--- src/rtl/logic_op_pipe.sv ---
// Registered N-bit logic unit with valid/ready handshakes on both sides.
// An output register plus one skid register keep full throughput under backpressure.
module logic_op_pipe #(
    parameter int N     = 4,
    parameter int CNT_W = 8
) (
    input  logic             clk,
    input  logic             rst_n,
    input  logic             in_valid,
    output logic             in_ready,
    input  logic [2:0]       op,
    input  logic [N-1:0]     A,
    input  logic [N-1:0]     B,
    output logic             out_valid,
    input  logic             out_ready,
    output logic [N-1:0]     F,
    output logic [2:0]       F_op,
    output logic [CNT_W-1:0] done_cnt
);

    logic             r_outValid;
    logic [N-1:0]     r_outData;
    logic [2:0]       r_outOp;
    logic             r_skidValid;
    logic [N-1:0]     r_skidData;
    logic [2:0]       r_skidOp;
    logic [CNT_W-1:0] r_doneCnt;

    logic [N-1:0]     w_result;
    logic             w_accept;
    logic             w_drain;

    always_comb begin
        w_result = '0;
        case (op)
            3'b000:  w_result = A & B;
            3'b001:  w_result = ~(A & B);
            3'b010:  w_result = A | B;
            3'b011:  w_result = ~(A | B);
            3'b100:  w_result = A ^ B;
            3'b101:  w_result = ~(A ^ B);
            3'b110:  w_result = ~A;
            default: w_result = A;
        endcase
    end

    // in_ready comes straight from the skid flag, so out_ready never reaches it combinationally.
    assign w_accept = in_valid & ~r_skidValid;
    assign w_drain  = r_outValid & out_ready;

    always_ff @(posedge clk or negedge rst_n) begin
        if (!rst_n) begin
            r_outValid  <= 1'b0;
            r_outData   <= '0;
            r_outOp     <= '0;
            r_skidValid <= 1'b0;
            r_skidData  <= '0;
            r_skidOp    <= '0;
        end else if (w_drain) begin
            if (r_skidValid) begin
                r_outData   <= r_skidData;
                r_outOp     <= r_skidOp;
                r_skidValid <= 1'b0;
            end else if (w_accept) begin
                r_outData <= w_result;
                r_outOp   <= op;
            end else begin
                r_outValid <= 1'b0;
            end
        end else if (w_accept) begin
            if (!r_outValid) begin
                r_outValid <= 1'b1;
                r_outData  <= w_result;
                r_outOp    <= op;
            end else begin
                r_skidValid <= 1'b1;
                r_skidData  <= w_result;
                r_skidOp    <= op;
            end
        end
    end

    always_ff @(posedge clk or negedge rst_n) begin
        if (!rst_n) begin
            r_doneCnt <= '0;
        end else if (w_drain) begin
            r_doneCnt <= r_doneCnt + CNT_W'(1);
        end
    end

    assign in_ready  = ~r_skidValid;
    assign out_valid = r_outValid;
    assign F         = r_outData;
    assign F_op      = r_outOp;
    assign done_cnt  = r_doneCnt;

endmodule

--- config.mk ---
export PLATFORM = ihp-sg13g2
export DESIGN_NAME = logic_op_pipe
export DESIGN_NICKNAME = d
export VERILOG_FILES = /design/src/rtl/logic_op_pipe.sv
export SDC_FILE = /design/constraint.sdc
export NUM_CORES = 1
export LEC_CHECK = 0
export ABC_CLOCK_PERIOD_IN_PS = 1800
export BUFFER_PORTS_ARGS = -buffer_cell sg13g2_buf_4
export CORE_MARGIN = 35
export CORE_UTILIZATION = 58
export CTS_CLUSTER_SIZE = 6
export DETAILED_ROUTE_END_ITERATION = 8
export GPL_TIMING_DRIVEN = 1
export PLACE_DENSITY = 0.86
export SKIP_LAST_GASP = 1
export SLEW_MARGIN = 20
export SYNTH_ARGS = -nofsm -noshare
export SYNTH_HDL_FRONTEND = slang
export SYNTH_SLANG_ARGS = --single-unit
--- constraint.sdc ---
create_clock -name clk -period 1.8 [get_ports clk]
set_input_delay 0.45 -clock clk [delete_from_list [all_inputs] [get_ports clk]]
set_output_delay 0.45 -clock clk [all_outputs]
set_load 0.05 [all_outputs]
==> flow_results.org, run 1 <==
** Run status
- Result of the run :: complete, no violations

** Layout
- Filler-free cell count of the finished design :: 179
- Fraction of final layout cells sized beyond drive strength 1 :: 22.3%
- Final #Nets :: 196
- Post-synthesis to final-layout area growth :: 20.8%
- Inserted Diodes :: 0
- With fillers left out, the area of the finished cells amounts to 0.00290 mm2.

** Critical path
- The critical path goes through buf_4, buf_1, buf_1, nand2_1, xnor2_1, o21ai_1, nand3_1.
- STA classifies the critical path endpoint as a flip-flop.
- For this run, the slowest stage of the critical path takes 0.15 ns.
- In this run the worst path has a maximum fanout of 7.
- On the critical path, the stage with the largest delay is an instance of buf_1.
- Kind of cell with the highest combined delay on the critical path :: buffers and inverters
- Startpoint Class :: input pin
- The number of buffers and inverters on the critical path is 3.
- Setup slack on the worst reg-to-reg path comes out at 0.67 ns.
- In this design, the critical path's most frequently occurring cell is buf_1.
- At the worst endpoint, the arrival time is 1.22 ns.
- The critical path is of the in2reg type.
- At the worst endpoint, the required time is 1.87 ns.

** Clock network
- Number of sinks on the clock net :: 24
- Clock slew at the register clock pins of the worst setup and hold paths :: 0.06 ns
- The H-tree was split into 2 levels.
- Count of hold-fix buffers inserted at cts :: 0
- Buffers inserted during clock tree synthesis total 5.
- Count of buffers added by post-CTS timing repair for setup :: 0
- Clock latency of the later-clocked register in the worst-skew pair :: 0.20 ns
- TritonCTS built the clock tree.
- The tree is rooted in a buf_2.
- Post_cts resized :: 0
- No sink is reached through more buffers than the 2 on the longest clock path.

** STA
- In the finished design, the share of the clock period the worst path needs comes to 63.8%.
- Hold is met by 0.292 ns.
- After layout, the worst setup slack is 0.651 ns.
- Final hold viol count :: 0
- Final critical-path required period :: 1.15 ns
- On the final layout, the worst clock skew is 0.00364 ns.
- Pins over their fanout limit :: 0
- Fin. max-slew vios :: 0
- Max Clock Freq :: 870 MHz
- Worst max-slew margin expressed relative to the limit :: 84.8%
- For the final routed database, the setup TNS stands at 0 ns.
- At the pin with the least slew margin, the transition time is 0.382 ns.
- Setup repair after global routing left no endpoint under its margin.
- Setup violations remaining at the end of the flow were counted as 0.

** Floorplanning
- The die is 134 um wide.
- Tap cell count :: 0
- The region available for standard cell placement spans 0.00386 mm2.
- Die Span Y :: 134 um
- IO Count :: 32
- The die covers 0.0181 mm2.
- Once the floorplan was initialized, standard cells occupied 62.2% of the core.
- The floorplan has 16 rows.

** Placement
- Detailed placement ended at an HPWL of 4150 um.
- The congestion estimate from routability-driven global placement came to 0.516.
- Number of cells in the design after placement :: 174
- During placement, the flow inserted port buffers numbering 31.
- At the placement stage, the worst setup path has a slack of 0.442 ns.
- Post-placement cell area :: 0.00286 mm2

** Synth
- Count of unique library cells instantiated by Yosys :: 25
- By instance count, the leading cell after synthesis is dfrbpq_1.
- Summing the areas of all compound-gate instances in the mapped netlist gives 9.81% of the synthesized area.
- The largest total area in the synthesized netlist belongs to dfrbpq_1.
- Main synth FF type :: dfrbpq_1
- The synthesized design contains 24 register bits.
- Sequential-to-total area share from yosys stat :: 48.9%
- By area, the combinational part of the netlist is dominated by simple AND/OR/NAND/NOR gates.
- Average size of a mapped cell :: 17.2 um2
- Synthesized instance count :: 140
- Share of Yosys cell area claimed by the top area cell type :: 48.9%
- Post-synth net total :: 155
- Simple logic cell fraction of the synthesized area :: 24.5%
- Biggest area contributors in the synthesized netlist :: dfrbpq_1, nand3_1, xnor2_1
- Multiplexer area fraction after synthesis :: 5.36%
- Post-synthesis xor/xnor area fraction :: 8.46%
- Most numerous cell types in the synthesized netlist :: dfrbpq_1, nand3_1, nand2_1, o21ai_1, xnor2_1
- For this run, the number of Yosys warnings is 1.
- After synthesis the cells add up to 0.00240 mm2.

** Route
- Residual DRC count :: 0
- Top layer in use :: Metal4
- Remaining antenna violation count after routing :: 0
- Metal4 wire length :: 21 um
- The detailed router finished its first iteration with 43 violations.
- Average routed wire per standard cell :: 27.2 um
- Metal2 wire length :: 2780 um
- Summed over all layers, the routed wires come to 4870 um.
- Number of vias in the routed layout :: 1084
- Using the TritonRoute via totals, the vias-per-cell ratio works out to 6.06.
- Wire length on Metal3 :: 2080 um
- The first TritonRoute pass finished after 4 iterations.

** Global routing
- Maximum number of pins on one net before global-route repair :: 9
- Via count of the first global-routing pass :: 1119
- Total routing usage reported by global routing :: 3.74%
- The total overflow left after global routing is 0.
- The first global-routing pass estimated 7500 um of wire.
- The number of antenna violations at the first check in global routing came to 0.

** Power and ir drop
- Maximum resistive drop on vdd :: 0.00923 V
- Leakage power figure :: 80.5 nW
- Power density cells :: 729 mW/mm2

** Job
- Across the run, the number of max-cap violations was 0.

** Min path
- Hold Path Class :: reg2reg
-- path summary, 6_finish.rpt --
check / start / to / cells past startpoint
worst max-delay path: op[2] / F[1] / 7
worst min-delay path: done_cnt[7] / done_cnt[7] / 1
worst max register to register: out_valid / F[1] / 5
worst min register to register: done_cnt[7] / done_cnt[7] / 1
max in group asynchronous: rst_n / r_skidOp[2] / 3
min in group asynchronous: rst_n / F_op[0] / 1
-- logic make-up (layout without fill, tap and decap cells) --
family | count (synthesis) | after routing
AO/OA/AOI/OAI | 23 | 23
XOR/XNOR | 14 | 14
buffers and inverters | 8 | 47
flip-flops | 24 | 24
multiplexers | 7 | 7
AND/OR/NAND/NOR | 64 | 64
-- sequential cells by signal, summed over array words and instances, names as in the netlist --
register and cells:
r_skidData 4, done_cnt 8, r_skidValid 1, r_skidOp 3
F 4, out_valid 1, F_op 3
-- cell usage in the layout, fill, tap and decap left out, types with 4 or more instances in the layout --
cell type and count:
buf_4 31, dfrbpq_1 24, nand3_1 20, nand2_1 16, o21ai_1 9, xnor2_1 9, or3_1 6, mux2_1 6
buf_2 6, buf_1 6, and2_1 5, xor2_1 5, a22oi_1 5, a21o_1 5, inv_1 4, nor2_1 4
a21oi_1 4, or2_1 4
-- where the power goes --
group	total (mW)	switching, mW	internal [mW]
Combinational	0.822	0.492	0.330
Sequential	1.14	0.101	1.03
Clock	0.158	0.102	0.0556
Total	2.11	0.695	1.42
-- worst reg2reg max path: stages (launching register included) --
cell	delay, ns
dfrbpq_1	0.22
buf_1	0.15
mux2_2	0.15
nand2_1	0.23
a22oi_1	0.15
nand3_1	0.10
-- layer usage --
| metal | vias up | GRT usage, % |
|---|---|---|
| Metal5 | - | 0 |
| Metal4 | 0 | 0 |
| Metal3 | 4 | 5.98 |
| Metal2 | 489 | 9.35 |
| Metal1 | 591 | - |
-- layout make-up --
cell class	count	area [um2]
multi-input cells	108	1160
fillers	174	960
flip-flops and latches	24	1180
repair buffers	38	503
clock buffers	5	45.4
inverters	4	21.8
-- metrics by stage --
stage          power (mW)  utilization, %
2_1_floorplan        1.68               -
3_3_place_gp         1.96            74.0
3_5_place_dp         1.99            74.0
4_1_cts              2.14            75.1
5_1_grt              2.22            75.1
6_report             2.11            75.1
No activity file was read; power rests on OpenSTA's default activity.
==> run 2, diff against run 1 <==
--- a/config.mk
+++ b/config.mk
@@ -5,14 +5,15 @@
 export SDC_FILE = /design/constraint.sdc
 export NUM_CORES = 1
 export LEC_CHECK = 0
-export ABC_CLOCK_PERIOD_IN_PS = 1800
+export ABC_AREA = 1
+export ABC_CLOCK_PERIOD_IN_PS = 1110
 export BUFFER_PORTS_ARGS = -buffer_cell sg13g2_buf_4
 export CORE_MARGIN = 35
-export CORE_UTILIZATION = 58
+export CORE_UTILIZATION = 55
 export CTS_CLUSTER_SIZE = 6
 export DETAILED_ROUTE_END_ITERATION = 8
 export GPL_TIMING_DRIVEN = 1
-export PLACE_DENSITY = 0.86
+export PLACE_DENSITY = 0.81
 export SKIP_LAST_GASP = 1
 export SLEW_MARGIN = 20
 export SYNTH_ARGS = -nofsm -noshare
==> constraint.sdc (replaced) <==
create_clock -name clk -period 1.11 [get_ports clk]
set_input_delay 0.2775 -clock clk [delete_from_list [all_inputs] [get_ports clk]]
set_output_delay 0.2775 -clock clk [all_outputs]
set_load 0.05 [all_outputs]
==> run 2 against run 1 <==
  * Clock power rose by 73%
  * Synthesized cell count is 55% higher
  * Setup slack got worse by 0.53 ns
  * Power rose by 67%
  * Cell count grew 50%
  * Via count increased by 35%
  * Critical endpoint is now done_cnt[7]
==> flow_results.org, run 2 <==
** Layout
- The total number of nets in the final design was 284 (+45%).
- Fraction of final layout cells sized beyond drive strength 1 :: 17.5% (-4.9 points)
- From synthesis to final layout, the design area changed by 24.2%.
- The number of inserted filler cells in the final layout is 212 (+22%).
- The count of placed standard cells in the final layout, fillers left out was 269 (+50%).
- Commonest cells after routing, fill and taps aside :: nand2_1, buf_4, inv_1
- The flip-flop count of the largest register after layout is 8 (unchanged).
- Most common cell after layout, fill and taps aside :: nand2_1
- Inserted Diodes :: 0 (unchanged)

** STA
- Derived from the worst setup path, the maximum achievable clock frequency is 1020 MHz.
- The number of max-fanout violations in the final report is 0 (unchanged).
- The headroom to the max-slew limit came to 87.6% (+2.9 points).
- The final number of hold-violating endpoints was 0 (unchanged).
- Setup violation total in the final timing report :: 0 (unchanged)
- The number of pins exceeding their max-slew limit in the final report came to 0 (unchanged).
- Worst hold slack :: 0.256 ns (-0.0365 ns)
- The slew at the pin closest to its max-slew limit came to 0.310 ns (-0.0721 ns).
- Period utilization :: 88.7%
- Final critical-path required period :: 0.985 ns
- The clock skew after layout was 0.00832 ns (+0.00468 ns).
- Setup repair after global routing left no endpoint under its margin.

** Global routing
- Antenna violations before repair :: 0 (unchanged)
- Total routing usage reported by global routing :: 3.73% (-0.017 points)
- The sum of overflow across all layers after global routing is 0 (unchanged).
- The wire length of the first global-routing pass came to 8350 um (+11%).
- Maximum number of pins on one net before global-route repair :: 9 (unchanged)
- The via count of the first global-routing pass is 1367 (+22%).

** Route
- The post-detailed-route via-to-cell ratio was 5.44 (-10%).
- Metal2 wire length :: 2940 um (+5.7%)
- Average routed wire per standard cell :: 19.9 um (-27%)
- Number of iterations in the first detailed-routing pass :: 4 (unchanged)
- The initial DRC count was 92 (+110%).
- Total length of routed wires :: 5350 um (+9.8%)
- Number of vias in the routed layout :: 1463 (+35%)
- The total Metal3 wirelength after detailed routing is 2200 um (+5.8%).
- Residual DRC count :: 0 (unchanged)
- Remaining antenna violation count after routing :: 0 (unchanged)
- Metal4 wire length :: 219 um (+940%)

** Synth
- Count leader, synth :: nand2_1
- Count of unique library cells instantiated by Yosys :: 17 (-32%)
- Share of Yosys cell area claimed by the top area cell type :: 44.4% (-4.6 points)
- Yosys attributes the largest share of cell area to dfrbpq_1, nand2_1, nor2_1.
- Cell area after synthesis :: 0.00265 mm2 (+10%)
- The instance count of the mapped netlist is 217 (+55%).
- Sequential-to-total area share from yosys stat :: 44.4% (-4.6 points)
- Synth warn :: 1 (unchanged)
- The count of state elements after synthesis is 24 (unchanged).
- Most numerous cell types in the synthesized netlist :: nand2_1, inv_1, nor2_1, dfrbpq_1, a21oi_1
- Summed over all instances, the cell type with the most area after synthesis is dfrbpq_1.
- Main synth FF type :: dfrbpq_1
- Average size of a mapped cell :: 12.2 um2 (-29%)
- Post-synth net total :: 232 (+50%)

** Critical path
- Crit path arrival time :: 1.06 ns (-0.16 ns)
- The worst setup path is captured at a flip-flop.
- The maximum single-stage delay on the critical path was 0.23 ns (+0.08 ns).
- Kind of cell with the highest combined delay on the critical path :: simple AND/OR/NAND/NOR gates
- R2R setup slack :: 0.13 ns (-0.54 ns)
- The critical path in this run is classified as reg2reg.
- Cell depth of the worst setup path :: 6 (-1)
- Slowest cell on the critical path :: dfrbpq_2
- The worst path buffer plus inverter count was 0 (-3).
- Worst-path fanout max :: 6 (-1)
- The required time of the worst setup path is 1.19 ns (-0.68 ns).
- Startpoint Class :: flip-flop
- Depth of the worst register-to-register path :: 6 (+1)
- Critical Path, Cell by Cell :: nand2_2, nor3_2, nand3_1, nor3_2, nand3_1, nand2_1

** Placement
- The global placer's final weighted congestion is 0.503 (-2.5%).
- The count of port buffers added during placement came to 31 (unchanged).
- The number of cells in the design after placement was 262 (+51%).
- The sum of net half-perimeters after detailed placement was 4550 um (+9.7%).

** Floorplanning
- Effective utilization at floorplan :: 59.7% (-2.5 points)
- Tap cell count :: 0 (unchanged)
- The I/O pin count is 32 (unchanged).
- Number of standard-cell rows in the floorplan :: 17 (+1)
- The width of the die is 139 um (+3.8%).
- The die extent in y is 139 um (+3.8%).
- Die area :: 0.0194 mm2 (+7.7%)
- Core footprint :: 0.00444 mm2 (+15%)

** Job
- The reported max-cap violation count is 0 (unchanged).

** Clock network
- Root buffer selected by CTS :: buf_2
- Count of buffers added by post-CTS timing repair for setup :: 0 (unchanged)
- The maximum clock insertion buffer count came to 2 (unchanged).
- The post-cts hold buffer count is 0 (unchanged).
- Clock tree from TritonCTS :: done
- Clock latency of the later-clocked register in the worst-skew pair :: 0.19 ns (about the same)
- The number of CTS-inserted buffers is 5 (unchanged).
- The register clock-pin slew on the reported worst setup and hold paths is 0.07 ns (about the same).
- The total of cells resized after clock tree synthesis is 0 (unchanged).
- Number of sinks on the clock net :: 24 (unchanged)
- Maximum level of the CTS H-tree :: 2 (unchanged)

** Power and ir drop
- The power density over cell area was 1070 mW/mm2 (+47%).
- The leakage power total came to 94.0 nW (+17%).
- The largest vdd supply drop was 0.0104 V (+13%).

** Min path
- Worst hold path stage count :: 2 (+1)
- The min-delay analysis places its worst path in the category in2reg.

** Run status
- The run finished with clean final reports.
-- run 2: cell count changes after synthesis, sizes merged, moves of 3 or more --
cell   delta
nor3      +4
nor2     +24
nand2    +67
mux2      -7
a21oi     +8
and2      -5
a22oi     -4
nand3    -12
xor2      -3
xnor2     -7
or2       -4
or3       -6
inv      +27
a21o      -5
-- run 2: cell families (layout without fill, tap and decap cells) --
group / after synthesis / count (layout) / synth area share [%]
AND/OR/NAND/NOR: 131 / 131 / 37.9
XOR/XNOR: 4 / 4 / 2.19
AO/OA/AOI/OAI: 23 / 23 / 7.94
buffers and inverters: 35 / 87 / 7.60
flip-flops: 24 / 24 / 44.4
-- run 2: worst reg2reg max path, stage delays in order (launching register included) --
cell      delay (ns)
dfrbpq_2        0.23
nand2_2         0.09
nor3_2          0.09
nand3_1         0.16
nor3_2          0.15
nand3_1         0.10
nand2_1         0.06
-- run 2: layer usage --
layer   vias up  part of all wire, %  track usage, %
Metal1      789                    -               -
Metal3       49                   41            5.30
Metal5        -                    0               0
Metal4        0                  4.1          0.0907
Metal2      625                   55            10.0
-- run 2: worst paths after layout --
path                             start             to
hold reg to reg            done_cnt[0]    done_cnt[0]
min in group asynchronous        rst_n  r_skidData[3]
setup reg to reg             out_valid    done_cnt[7]
max in group asynchronous        rst_n    done_cnt[1]
setup / recovery             out_valid    done_cnt[7]
hold / removal               out_ready      out_valid
-- run 2: power breakdown --
| part | switching (mW) | internal (mW) | total, mW |
|---|---|---|---|
| Clock | 0.163 | 0.110 | 0.273 |
| Sequential | 0.148 | 1.70 | 1.85 |
| Combinational | 0.888 | 0.524 | 1.41 |
| Total | 1.20 | 2.33 | 3.53 |
-- run 2: through the flow --
stage	setup TNS (ns)	util [%]	cell area [um2]	total power, mW	setup WS (ns)
after detailed placement	-0.00652	72.8	3230	3.30	-0.00652
after floorplan	0	-	2650	2.72	0.00712
after CTS	0	74.1	3290	3.57	0.118
final	0	74.1	3290	3.53	0.125
after global placement	0	72.8	3230	3.27	0.0289
after global routing	0	74.1	3290	3.73	0.00613
-- run 2: final cells by class --
cell class                 instances  area (um2)  share of cell area [%]
sequential                        24        1180                    35.8
timing repair buffer              49         611                    18.6
inverter                          31         169                    5.12
clock buffer                       7        59.9                    1.82
multi-input combinational        158        1270                    38.7
==> run 3, diff against run 2 <==
--- a/config.mk
+++ b/config.mk
@@ -6,14 +6,14 @@
 export NUM_CORES = 1
 export LEC_CHECK = 0
 export ABC_AREA = 1
-export ABC_CLOCK_PERIOD_IN_PS = 1110
+export ABC_CLOCK_PERIOD_IN_PS = 1300
 export BUFFER_PORTS_ARGS = -buffer_cell sg13g2_buf_4
 export CORE_MARGIN = 35
-export CORE_UTILIZATION = 55
+export CORE_UTILIZATION = 60
 export CTS_CLUSTER_SIZE = 6
 export DETAILED_ROUTE_END_ITERATION = 8
 export GPL_TIMING_DRIVEN = 1
-export PLACE_DENSITY = 0.81
+export PLACE_DENSITY = 0.87
 export SKIP_LAST_GASP = 1
 export SLEW_MARGIN = 20
 export SYNTH_ARGS = -nofsm -noshare
==> constraint.sdc (replaced) <==
create_clock -name clk -period 1.3 [get_ports clk]
set_input_delay 0.325 -clock clk [delete_from_list [all_inputs] [get_ports clk]]
set_output_delay 0.325 -clock clk [all_outputs]
set_load 0.05 [all_outputs]
==> run 3 against run 2 <==
  * Clock power is 21% lower
  * Via count is 1.7% lower
  * Non-clock buffer count is 8 lower
  * Power is 16% lower
  * Largest power group unchanged
  * Cell area is 3.3% lower
  * Clock skew is 0.0045 ns lower
  * First-iteration DRC count is 27% higher
  * Combinational power is 16% lower
  * Die area is 4.2% lower
  * Critical path depth stayed put
==> flow_results.org, run 3 (synthesis results as in run 2) <==
** STA
- The post-route setup TNS was 0 ns (unchanged).
- Slew at the pin closest to its max-slew limit :: 0.308 ns (-0.00231 ns)
- Worst max-slew margin expressed relative to the limit :: 87.7% (+0.092 points)
- Period utilization :: 87.9% (-0.88 points)
- Final hold viol count :: 0 (unchanged)
- Pins over their fanout limit :: 0 (unchanged)
- Setup violation total in the final timing report :: 0 (unchanged)
- Slack of the critical path :: 0.158 ns (+0.0329 ns)
- The time the worst path needs with I/O delays and setup is 1.14 ns (+0.157 ns).
- Worst clock skew :: 0.00383 ns (-0.00449 ns)
- Fin. max-slew vios :: 0 (unchanged)
- Max Clock Freq :: 876 MHz (-14%)
- Unrepaired setup endpoints after global routing :: no

** Layout
- The flip-flop count of the largest register after layout came to 8 (unchanged).
- Most common cell after layout, fill and taps aside :: nand2_1
- In the layout the commonest cells are nand2_1, inv_1, buf_4.
- Post-route core utilization :: 79.5% (+5.4 points)
- The share of cells above drive strength 1 is 15.1% (-2.4 points).
- Inserted Diodes :: 0 (unchanged)
- Post-synthesis to final-layout area growth :: 20.2%
- Final #Nets :: 276 (-2.8%)

** Route
- Average routed wire per standard cell :: 20.9 um (+5.0%)
- Metal4 wire length :: 166 um (-24%)
- Number of vias in the routed layout :: 1438 (-1.7%)
- The number of nets with antenna violations after routing was 0 (unchanged).
- DRT iter0 DRCs :: 117 (+27%)
- Residual DRC count :: 0 (unchanged)
- The number of iterations in the first detailed-routing pass is 4 (unchanged).
- Wire length on Metal3 :: 2190 um (-0.41%)
- The post-detailed-route via-to-cell ratio came to 5.55 (+2.1%).
- Metal2 wire length :: 3050 um (+4.1%)
- The total routed wirelength was 5410 um (+1.1%).

** Run status
- The flow ran to the end, and the final reports show no timing, DRC or antenna violations.

** Placement
- Routability cong. :: 0.495 (-1.6%)
- The sum of net half-perimeters after detailed placement is 4640 um (+2.0%).
- # port buffers :: 31 (unchanged)
- The pre-CTS worst setup slack was 0.0187 ns (+0.0252 ns).

** Global routing
- The sum of overflow across all layers after global routing is 0 (unchanged).
- Via count of the first global-routing pass :: 1400 (+2.4%)
- The largest net degree at the start of global routing is 9 (unchanged).
- The overall routing resource usage is 4.15% (+0.42 points).
- Global-route wire length before repair :: 8660 um (+3.7%)
- The number of antenna violations at the first check in global routing is 0 (unchanged).

** Clock network
- Number of sinks on the clock net :: 24 (unchanged)
- Root buffer selected by CTS :: buf_2
- Clock slew at the register clock pins of the worst setup and hold paths :: 0.07 ns (about the same)
- The maximum clock insertion buffer count is 2 (unchanged).
- Count of buffers added by post-CTS timing repair for setup :: 0 (unchanged)
- The number of CTS-inserted buffers came to 5 (unchanged).
- Count of hold-fix buffers inserted at cts :: 0 (unchanged)
- The total of cells resized after clock tree synthesis came to 0 (unchanged).
- The H-tree depth is 2 (unchanged).
- Clock tree from TritonCTS :: done
- The clock network latency to the later pin of the worst-skew pair came to 0.19 ns (about the same).

** Job
- The reported max-cap violation count came to 0 (unchanged).

** Critical path
- Walking the worst path, the cells encountered are nand2_2, nor3_2, nand3_1, nor3_2, nand3_1, nand2_1.
- The arrival time reported for the critical path endpoint came to 1.22 ns (+0.16 ns).
- Startpoint Class :: flip-flop
- Worst Path Class, Setup :: reg2reg
- The slowest stage of the critical path belongs to the cell dfrbpq_1.
- Kind of cell with the highest combined delay on the critical path :: simple AND/OR/NAND/NOR gates
- Worst-path fanout max :: 6 (unchanged)
- Worst Path Buf+Inv :: 0 (unchanged)
- The maximum single-stage delay on the critical path is 0.26 ns (+0.03 ns).
- Data required time of the worst path :: 1.38 ns (+0.19 ns)
- Worst setup EP type :: flip-flop

** Floorplanning
- The number of cell rows is 16 (-1).
- Die extent in x :: 136 um (-2.1%)
- Die area :: 0.0186 mm2 (-4.2%)
- IO Count :: 32 (unchanged)
- Effective utilization at floorplan :: 66.2% (+6.5 points)
- The total core area was 0.00401 mm2 (-9.8%).
- Die Span Y :: 136 um (-2.1%)
- Tap cell count :: 0 (unchanged)

** Power and ir drop
- The leakage power total was 73.4 nW (-22%).
- Power density cells :: 934 mW/mm2 (-13%)
- The largest vdd supply drop came to 0.00811 V (-22%).

** Min path
- The path class of the tightest hold or removal check is in2reg.
[run 3: cell types whose count changed in the layout (fill, tap and decap cells not counted)]
cell / previous run / this run
buf_1: 14 / 10
buf_2: 9 / 5
buf_4: 32 / 31
buf_8: 1 / 0
dfrbpq_1: 22 / 24
dfrbpq_2: 2 / 0
[run 3: power breakdown]
| group | switching (mW) | total [mW] | internal (mW) |
|---|---|---|---|
| logic | 0.766 | 1.19 | 0.421 |
| registers | 0.128 | 1.57 | 1.44 |
| clock network | 0.139 | 0.216 | 0.0770 |
| total | 1.03 | 2.97 | 1.94 |
[run 3: worst register-to-register path, delay by kind of cell, from the launching register on]
family / cells / stage delay (ns)
and+or+nand+nor: 6 / 0.78
DFF: 1 / 0.26
[run 3: per-stage QoR]
stage,instances,total power [mW],instance area [um2],hold slack (ns)
floorplan,217,2.32,2650,0.280
global placement,254,2.75,3140,0.283
detailed placement,254,2.79,3140,0.289
CTS,259,3.01,3190,0.285
global route,259,3.13,3190,0.274
finish,259,2.97,3190,0.296
[run 3: worst paths after layout]
| check | from | to | slack [ns] | cells past startpoint |
|---|---|---|---|---|
| max in group asynchronous | rst_n | F_op[1] | 0.67 | 2 |
| setup / recovery | out_valid | done_cnt[7] | 0.16 | 6 |
| min in group asynchronous | rst_n | done_cnt[7] | 0.33 | 1 |
| hold reg to reg | done_cnt[0] | done_cnt[0] | 0.30 | 1 |
| setup reg to reg | out_valid | done_cnt[7] | 0.16 | 6 |
| hold / removal | out_ready | out_valid | 0.30 | 2 |
[run 3: cell type report]
type | count | area, um2
clock buffer | 5 | 45.4
multi-input combinational | 158 | 1270
sequential | 24 | 1180
inverter | 31 | 169
fill | 171 | 820
timing repair buffer | 41 | 523
[run 3: per-layer routing]
layer	share of wire, %	vias up	global-route usage [%]
Metal1	-	772	-
Metal2	56	626	10.9
Metal4	3.1	0	0
Metal3	40	40	6.21
Metal5	0	-	0
